File: src/rtl/sap_pkg.sv
// Shared opcode, T-state and control-word definitions
// for the SAP-1 style control sequencer.
package sap_pkg;

  localparam logic [3:0] OP_LDA = 4'b0000;
  localparam logic [3:0] OP_ADD = 4'b0001;
  localparam logic [3:0] OP_SUB = 4'b0010;
  localparam logic [3:0] OP_OUT = 4'b1110;
  localparam logic [3:0] OP_HLT = 4'b1111;

  localparam logic [5:0] T1 = 6'b000001;
  localparam logic [5:0] T2 = 6'b000010;
  localparam logic [5:0] T3 = 6'b000100;
  localparam logic [5:0] T4 = 6'b001000;
  localparam logic [5:0] T5 = 6'b010000;
  localparam logic [5:0] T6 = 6'b100000;

  typedef struct packed {
    logic cp;
    logic ep;
    logic l_m;
    logic ce;
    logic l_i;
    logic e_i;
    logic l_a;
    logic e_a;
    logic l_b;
    logic s_u;
    logic e_u;
    logic l_o;
  } ctrl_t;

endpackage

File: src/rtl/ring_counter6.sv
// Six-position one-hot T-state ring with a freeze input
// used while the machine is halted.
module ring_counter6
  import sap_pkg::*;
(
  input  logic       clk,
  input  logic       reset,
  input  logic       hold,
  output logic [5:0] t_state
);

  always_ff @(posedge clk) begin
    if (reset)
      t_state <= T1;
    else if (!hold)
      t_state <= {t_state[4:0], t_state[5]};
  end

endmodule

File: src/rtl/control_sequencer.sv
// SAP-1 control sequencer: T-state ring plus a
// zero-latency decode of T-state and opcode.
module control_sequencer
  import sap_pkg::*;
#(
  parameter int OPCODE_W = 4
) (
  input  logic                clk,
  input  logic                reset,
  input  logic [OPCODE_W-1:0] opcode,
  output logic                Cp,
  output logic                Ep,
  output logic                L_M,
  output logic                CE,
  output logic                L_I,
  output logic                E_I,
  output logic                L_A,
  output logic                E_A,
  output logic                L_B,
  output logic                S_U,
  output logic                E_U,
  output logic                L_O,
  output logic                hlt,
  output logic [5:0]          t_state
);

  logic  halted;
  logic  hold;
  logic  is_lda, is_add, is_sub;
  logic  is_out, is_hlt;
  ctrl_t c;

  assign is_lda = opcode == OPCODE_W'(OP_LDA);
  assign is_add = opcode == OPCODE_W'(OP_ADD);
  assign is_sub = opcode == OPCODE_W'(OP_SUB);
  assign is_out = opcode == OPCODE_W'(OP_OUT);
  assign is_hlt = opcode == OPCODE_W'(OP_HLT);

  // Freeze already during the HLT T4 so the ring parks on T4.
  assign hold = halted | ((t_state == T4) & is_hlt);

  ring_counter6 u_ring (
    .clk     (clk),
    .reset   (reset),
    .hold    (hold),
    .t_state (t_state)
  );

  always_ff @(posedge clk) begin
    if (reset)
      halted <= 1'b0;
    else if ((t_state == T4) && is_hlt)
      halted <= 1'b1;
  end

  always_comb begin
    c = '0;
    if (!reset && !halted) begin
      unique case (1'b1)
        (t_state == T1): begin
          c.ep  = 1'b1;
          c.l_m = 1'b1;
        end
        (t_state == T2): begin
          c.cp = 1'b1;
        end
        (t_state == T3): begin
          c.ce  = 1'b1;
          c.l_i = 1'b1;
        end
        (t_state == T4): begin
          if (is_lda || is_add || is_sub) begin
            c.e_i = 1'b1;
            c.l_m = 1'b1;
          end else if (is_out) begin
            c.e_a = 1'b1;
            c.l_o = 1'b1;
          end
        end
        (t_state == T5): begin
          if (is_lda) begin
            c.ce  = 1'b1;
            c.l_a = 1'b1;
          end else if (is_add || is_sub) begin
            c.ce  = 1'b1;
            c.l_b = 1'b1;
          end
        end
        (t_state == T6): begin
          if (is_add || is_sub) begin
            c.e_u = 1'b1;
            c.l_a = 1'b1;
            c.s_u = is_sub;
          end
        end
        default: ;
      endcase
    end
  end

  assign Cp  = c.cp;
  assign Ep  = c.ep;
  assign L_M = c.l_m;
  assign CE  = c.ce;
  assign L_I = c.l_i;
  assign E_I = c.e_i;
  assign L_A = c.l_a;
  assign E_A = c.e_a;
  assign L_B = c.l_b;
  assign S_U = c.s_u;
  assign E_U = c.e_u;
  assign L_O = c.l_o;
  assign hlt = halted & ~reset;

endmodule
File: config.mk
export PLATFORM = ihp-sg13g2
export DESIGN_NAME = control_sequencer
export DESIGN_NICKNAME = d
export VERILOG_FILES = /design/src/rtl/sap_pkg.sv /design/src/rtl/ring_counter6.sv /design/src/rtl/control_sequencer.sv
export SDC_FILE = /design/constraint.sdc
export NUM_CORES = 1
export LEC_CHECK = 0
export BUFFER_PORTS_ARGS = -buffer_cell sg13g2_buf_1
export CAP_MARGIN = 15
export CORE_AREA = 25 25 88 91
export DETAILED_ROUTE_END_ITERATION = 7
export DIE_AREA = 0 0 113 116
export SLEW_MARGIN = 20
export SYNTH_ARGS = -nofsm -noshare
export SYNTH_HDL_FRONTEND = slang
export SYNTH_HIERARCHICAL = 1
export SYNTH_SLANG_ARGS = --single-unit
File: constraint.sdc
create_clock -name clk -period 1.7 [get_ports clk]
set_clock_uncertainty 0.05 [all_clocks]
set_input_delay 0.085 -clock clk [delete_from_list [all_inputs] [get_ports clk]]
set_output_delay 0.085 -clock clk [all_outputs]
set_load 0.01 [all_outputs]
# Word level (Yosys, flattened, before mapping)
# Cells that the tools add are included.
classes:
  eq_ne: 10
  n_reduce_logical: 8
  n_mux: 19
  bitwise_logic: 4
ops:
  columns: ["cell", "n"]
  rows:
  - ["$mux W1", 13]
  - ["$mux W12", 1]
  - ["$eq A4 B4 Y1 const B", 2]
  - ["$eq A6 B1 Y1 const B", 1]
  - ["$eq A6 B2 Y1 const B", 1]
  - ["$eq A6 B3 Y1 const B", 1]
  - ["$eq A6 B4 Y1 const B", 1]
  - ["$eq A6 B5 Y1 const B", 1]
  - ["$eq A6 B6 Y1 const B", 1]
  - ["$pmux W1 S2", 3]
  - ["$eq A4 B1 Y1 const B", 1]
  - ["$eq A4 B2 Y1 const B", 1]
  - ["$logic_not A4 Y1", 1]
  - ["$mux W2", 2]
  - ["$logic_or A1 B1 Y1", 3]
  - ["$and A1 B1 Y1", 2]
  - ["$logic_and A1 B1 Y1", 2]
  - ["$logic_not A1 Y1", 2]
  - ["$not A1 Y1", 1]
  - ["$or A1 B1 Y1", 1]
word_totals:
  wordCells: 43
  out_inout_bits: 19
  inputBits: 6
  register_bits: 7

# Depth between registers and ports, before layout
depth:
  word_depth: 6
  ltp_mapped: 6
  ltp_nobuf: 5

# Modules after synthesis
# Netlist, hierarchy kept.
modules_own_cells:
  columns: ["module", "instances", "cells_per_inst", "area_per_inst_um2", "seq_area_each_um2"]
  rows:
  - ["control_sequencer", 1, 45, 482.6, 49.0]
  - ["ring_counter6", 1, 25, 479.0, 293.9]

# Worst setup path before layout
# OpenSTA, ideal clock, no wires.
synth_timing:
  kind: "reg-to-reg"
  start: "register u_ring.t_state[0]"
  end: "register u_ring.t_state[0]"
  arrival_ns: 1.117
  setup_ns: 0.119
  setup_slack_ns: 0.413
  required_ns: 1.531
  period_less_slack_ns: 1.287
  n_path_buf: 0
  stages_incl_launch_ff: 6
  path_cell_list: "dfrbpq_1 -> nor4_2 -> nand4_1 -> o21ai_1 -> mux2_1 -> or2_1"
synth_between:
  elab_chain_len: 3
synth_rtl:
  columns: ["element", "line_no", "source"]
  rows:
  - ["from (decl)", "ring_counter6.sv:9", "output logic [5:0] t_state"]
  - ["from (signal assigned)", "ring_counter6.sv:16", "t_state <= {t_state[4:0], t_state[5]};"]
  - ["$eq A6 B4 Y1", "control_sequencer.sv:40", "assign hold = halted | ((t_state == T4) & is_hlt);"]
  - ["$and A1 B1 Y1", "control_sequencer.sv:40", null]
  - ["$or A1 B1 Y1", "control_sequencer.sv:40", null]
  - ["named net hold", "control_sequencer.sv:28", "logic hold;"]
# The timed path passes the listed nets, and every way through them passes these cells.
# A chain may end at the register's enable or synchronous reset.

# Worst setup path after layout
layout_timing:
  start: "register u_ring.t_state[0]"
  end: "register u_ring.t_state[1]"
# The elaborated chain is that of the path after synthesis.

==> impl_metrics.xml <==
<?xml version="1.0" encoding="UTF-8"?>
<metrics>
  <group name="outcome">
    <metric name="status" unit="">finished, final reports clean</metric>
  </group>
  <group name="grt">
    <metric name="globalRoute.totalOverflow" unit="">0</metric>
    <metric name="grt_pass1_vias" unit="">534</metric>
    <metric name="grt_pass1_wl" unit="microns">3542</metric>
    <metric name="groute.layer.metal4.usage" unit="%">0</metric>
    <metric name="grt_start_max_net_pins" unit="">9</metric>
    <metric name="grt_use_metal3" unit="%">3.471</metric>
    <metric name="track_usage" unit="%">2.466</metric>
    <metric name="grt.metal2_usage" unit="%">6.716</metric>
    <metric name="global_route.peak_usage_layer" unit="">Metal2</metric>
    <metric name="initial_antenna_violation_count" unit="">0</metric>
  </group>
  <group name="timing">
    <metric name="max_slew_margin" unit="%">91.49</metric>
    <metric name="worst-slew-pin-transition" unit="ns">0.2133</metric>
    <metric name="final_report_setup_violation_count" unit="">0</metric>
    <metric name="grt_setup_unrepaired" unit="">false</metric>
    <metric name="total_negative_setup_slacks" unit="ns">0</metric>
    <metric name="number_of_max_fanout_violations_in_the_final_report" unit="">0</metric>
    <metric name="final_hold_viol_count" unit="">0</metric>
    <metric name="worst_hold_slack_across_all_endpoints" unit="ns">0.1834</metric>
    <metric name="max_freq" unit="MHz">678.2</metric>
    <metric name="min_period" unit="ns">1.474</metric>
    <metric name="final_report_max_slew_violation_count" unit="">0</metric>
    <metric name="period_share" unit="%">86.73</metric>
  </group>
  <group name="detailed_routing">
    <metric name="drt_first_pass_iters" unit="">2</metric>
    <metric name="drcViolationCount" unit="">0</metric>
    <metric name="routed_vias_inst" unit="">5.427</metric>
    <metric name="dr.first_iter.drc_count" unit="">37</metric>
    <metric name="detail-route-antenna-nets" unit="">0</metric>
    <metric name="finalWirelength" unit="microns">2384</metric>
    <metric name="post_drt_wl_per_cell" unit="microns">23.15</metric>
    <metric name="dr_total_vias" unit="">559</metric>
  </group>
  <group name="synth">
    <metric name="synthesis.area_per_instance" unit="sq um">13.74</metric>
    <metric name="seq_area_frac_synth" unit="%">35.66</metric>
    <metric name="synth.cell_area" unit="sq um">961.6</metric>
    <metric name="yosys.area.top_type_share" unit="%">35.66</metric>
    <metric name="yosysTopAreaCell" unit="">sg13g2_dfrbpq_1</metric>
    <metric name="synthesis.instances" unit="">70</metric>
    <metric name="synth.lib_cells_used.distinct" unit="">22</metric>
    <metric name="synthTopCellsByArea" unit="">sg13g2_dfrbpq_1, sg13g2_nor4_2, sg13g2_nand2b_1</metric>
    <metric name="yosys_warnings" unit="">4</metric>
    <metric name="synth-seq-cells" unit="">7</metric>
  </group>
  <group name="floorplanning">
    <metric name="floorplan.initialDensity" unit="%">23.98</metric>
    <metric name="boundaryPins" unit="">25</metric>
    <metric name="design.core.area" unit="sq mm">0.004010</metric>
    <metric name="die_height" unit="microns">116</metric>
    <metric name="fp.dieW" unit="microns">113</metric>
    <metric name="taps" unit="">0</metric>
    <metric name="die_area" unit="sq mm">0.01311</metric>
    <metric name="rows" unit="">17</metric>
  </group>
  <group name="power_and_ir_drop">
    <metric name="power.leakage" unit="nW">176.6</metric>
    <metric name="power_frac_seq" unit="%">68.3</metric>
    <metric name="p_int" unit="W">0.0002772</metric>
    <metric name="vdd_ir_drop_max" unit="V">0.001808</metric>
    <metric name="power" unit="W">0.0003398</metric>
    <metric name="switchingPower" unit="W">0.00006245</metric>
    <metric name="sw_frac_of_total" unit="%">18.38</metric>
    <metric name="power_frac_comb" unit="%">10.6</metric>
    <metric name="p_per_area" unit="mW/mm^2">285.9</metric>
    <metric name="pwr-share-clk" unit="%">21.1</metric>
  </group>
  <group name="clocking">
    <metric name="worst_setup_hold_path_clk_slew" unit="ns">0.04</metric>
    <metric name="post_cts_hold_buffer_count" unit="">0</metric>
    <metric name="cts_max_path_buffers" unit="">2</metric>
    <metric name="clock-sinks" unit="">7</metric>
    <metric name="cts_setup_buffers" unit="">0</metric>
    <metric name="cts_inserted_buffers" unit="">3</metric>
    <metric name="worst_skew_pair.late_latency" unit="ns">0.15</metric>
    <metric name="postCtsResizedCells" unit="">0</metric>
    <metric name="ctsRootBufferMaster" unit="">sg13g2_buf_2</metric>
    <metric name="clock_tree.htree_level_count" unit="">1</metric>
    <metric name="tritoncts" unit="">done</metric>
  </group>
  <group name="min_path">
    <metric name="hold_removal_path_class" unit="">input pin to flop</metric>
    <metric name="timing.hold.worst.start" unit="">opcode[2]</metric>
    <metric name="timing.hold.worst_endpoint" unit="">halted</metric>
    <metric name="hold_path_depth" unit="">3</metric>
  </group>
  <group name="critical_path">
    <metric name="critical-path-max-stage-delay" unit="ns">0.25</metric>
    <metric name="critical_path_class" unit="">flop to flop</metric>
    <metric name="crit_slowest_cell" unit="">sg13g2_nand4_1</metric>
    <metric name="timing.critical_path.from_type" unit="">flop</metric>
    <metric name="cp_startpoint" unit="">u_ring/t_state[0]</metric>
    <metric name="critical_path_peak_fanout" unit="">8</metric>
    <metric name="reg_to_reg_endpoint" unit="">u_ring/t_state[1]</metric>
    <metric name="cp.arrival" unit="ns">1.45</metric>
    <metric name="worst-endpoint-required" unit="ns">1.67</metric>
    <metric name="timing.rr.start" unit="">u_ring/t_state[0]</metric>
    <metric name="cp_cell_sequence" unit="">nor4_2 -&gt; nand4_1 -&gt; o21ai_1 -&gt; buf_1 -&gt; nand2b_1 -&gt; a21oi_1</metric>
    <metric name="end_kind" unit="">flop</metric>
    <metric name="worst-r2r-setup-slack" unit="ns">0.23</metric>
    <metric name="reg2reg_depth" unit="">6</metric>
  </group>
  <group name="layout">
    <metric name="post-route-util" unit="%">29.64</metric>
    <metric name="finalNetCount" unit="">110</metric>
    <metric name="drive_above_1_share" unit="%">6.796</metric>
    <metric name="antenna_cells" unit="">0</metric>
    <metric name="finish.cell_count_without_fillers" unit="">103</metric>
    <metric name="synthToLayoutAreaGrowth" unit="%">23.58</metric>
  </group>
  <group name="place">
    <metric name="dpl.hpwl" unit="microns">2079</metric>
    <metric name="place.gp.congestion" unit="">0.5452</metric>
    <metric name="port_buffers" unit="">24</metric>
    <metric name="placed_cells_incl_taps" unit="">99</metric>
  </group>
  <group name="run">
    <metric name="max-cap-violations" unit="">0</metric>
  </group>
</metrics>
## cell type report
cell class                 instances  area, sq um
fill                             286         2821
multi-input combinational         54        546.1
sequential                         7        342.9
timing repair buffer              26        188.7
tie                                7        50.80
clock buffer                       3        27.22
inverter                           5        27.22
clock inverter                     1        5.443
## layout by cell type, fill, tap and decap left out, drive strengths merged
cell type	netlist	routed
nor4	5	5
nor2	7	7
nor2b	4	4
tiehi	2	7
nand4	3	3
a21oi	5	5
o21ai	3	3
and4	1	1
nor3	1	1
or2	2	2
nand3	2	2
nand2b	9	9
a22oi	1	1
nand3b	1	1
dfrbpq	7	7
nand2	8	8
xor2	1	1
buf	2	29
mux2	1	1
inv	5	6
## worst max path at each step
| stage | endpoint | slack [ns] | cells past startpoint |
|---|---|---|---|
| 6_report | u_ring/t_state[1] | 0.23 | 6 |
| 5_1_grt | u_ring/t_state[1] | 0.1 | 6 |
| 4_1_cts | u_ring/t_state[1] | 0.21 | 6 |
| 3_5_place_dp | u_ring/t_state[1] | 0.23 | 6 |
| 3_3_place_gp | u_ring/t_state[2] | 0.30 | 6 |
| 2_1_floorplan | u_ring/t_state[0] | 0.41 | 5 |
## power groups by stage
| stage | clock, W | sequential [W] | combinational, W |
|---|---|---|---|
| 6_report | 0.0000717 | 0.000232 | 0.0000360 |
| 4_1_cts | 0.0000743 | 0.000232 | 0.0000365 |
| 5_1_grt | 0.0000837 | 0.000232 | 0.0000411 |
| 3_5_place_dp | 0 | 0.000235 | 0.0000364 |
| 3_3_place_gp | 0 | 0.000234 | 0.0000359 |
| 2_1_floorplan | 0 | 0.000235 | 0.0000194 |
## Yosys cell counts, drive strengths merged
library cell / number
nand2b: 9
nand3b: 1
nand4: 3
nor3: 1
dfrbpq: 7
buf: 2
xor2: 1
a21oi: 5
inv: 5
mux2: 1
o21ai: 3
a22oi: 1
nor4: 5
nor2: 7
nand2: 8
and4: 1
or2: 2
nand3: 2
nor2b: 4
tiehi: 2
## flip-flops by register name, indices dropped and copies added, names as in the netlist
| register | cells |
|---|---|
| halted | 1 |
| u_ring/t_state | 6 |
## cells by family after synthesis
group / Yosys count / share of synthesized area (%)
XOR/XNOR: 1 / 1.509
multiplexers: 1 / 1.887
other: 2 / 1.509
buffers and inverters: 7 / 6.038
flip-flops: 7 / 35.66
AO/OA/AOI/OAI: 9 / 8.676
AND/OR/NAND/NOR: 43 / 44.72
## critical path, delay by kind of cell, from the launching register on
family / cells / cell delay, ns
buffers and inverters: 1 / 0.19
and+or+nand+nor: 3 / 0.55
DFF: 1 / 0.24
AOI/OAI and AO/OA: 2 / 0.33
## metrics by stage
step / setup WS, ns / cell area, sq um
after floorplan: 0.4135 / 997.9
after global placement: 0.3042 / 1156
after detailed placement: 0.2290 / 1156
after CTS: 0.2090 / 1188
after global routing: 0.09551 / 1188
final: 0.2255 / 1188
## per-layer routing
metal   part of all wire (%)  wire length, microns
Metal3                    43                  1019
Metal5                     0                     0
Metal4                  0.88                    21
Metal2                    56                  1343
Note: power is estimated with default switching activity, not from simulation.
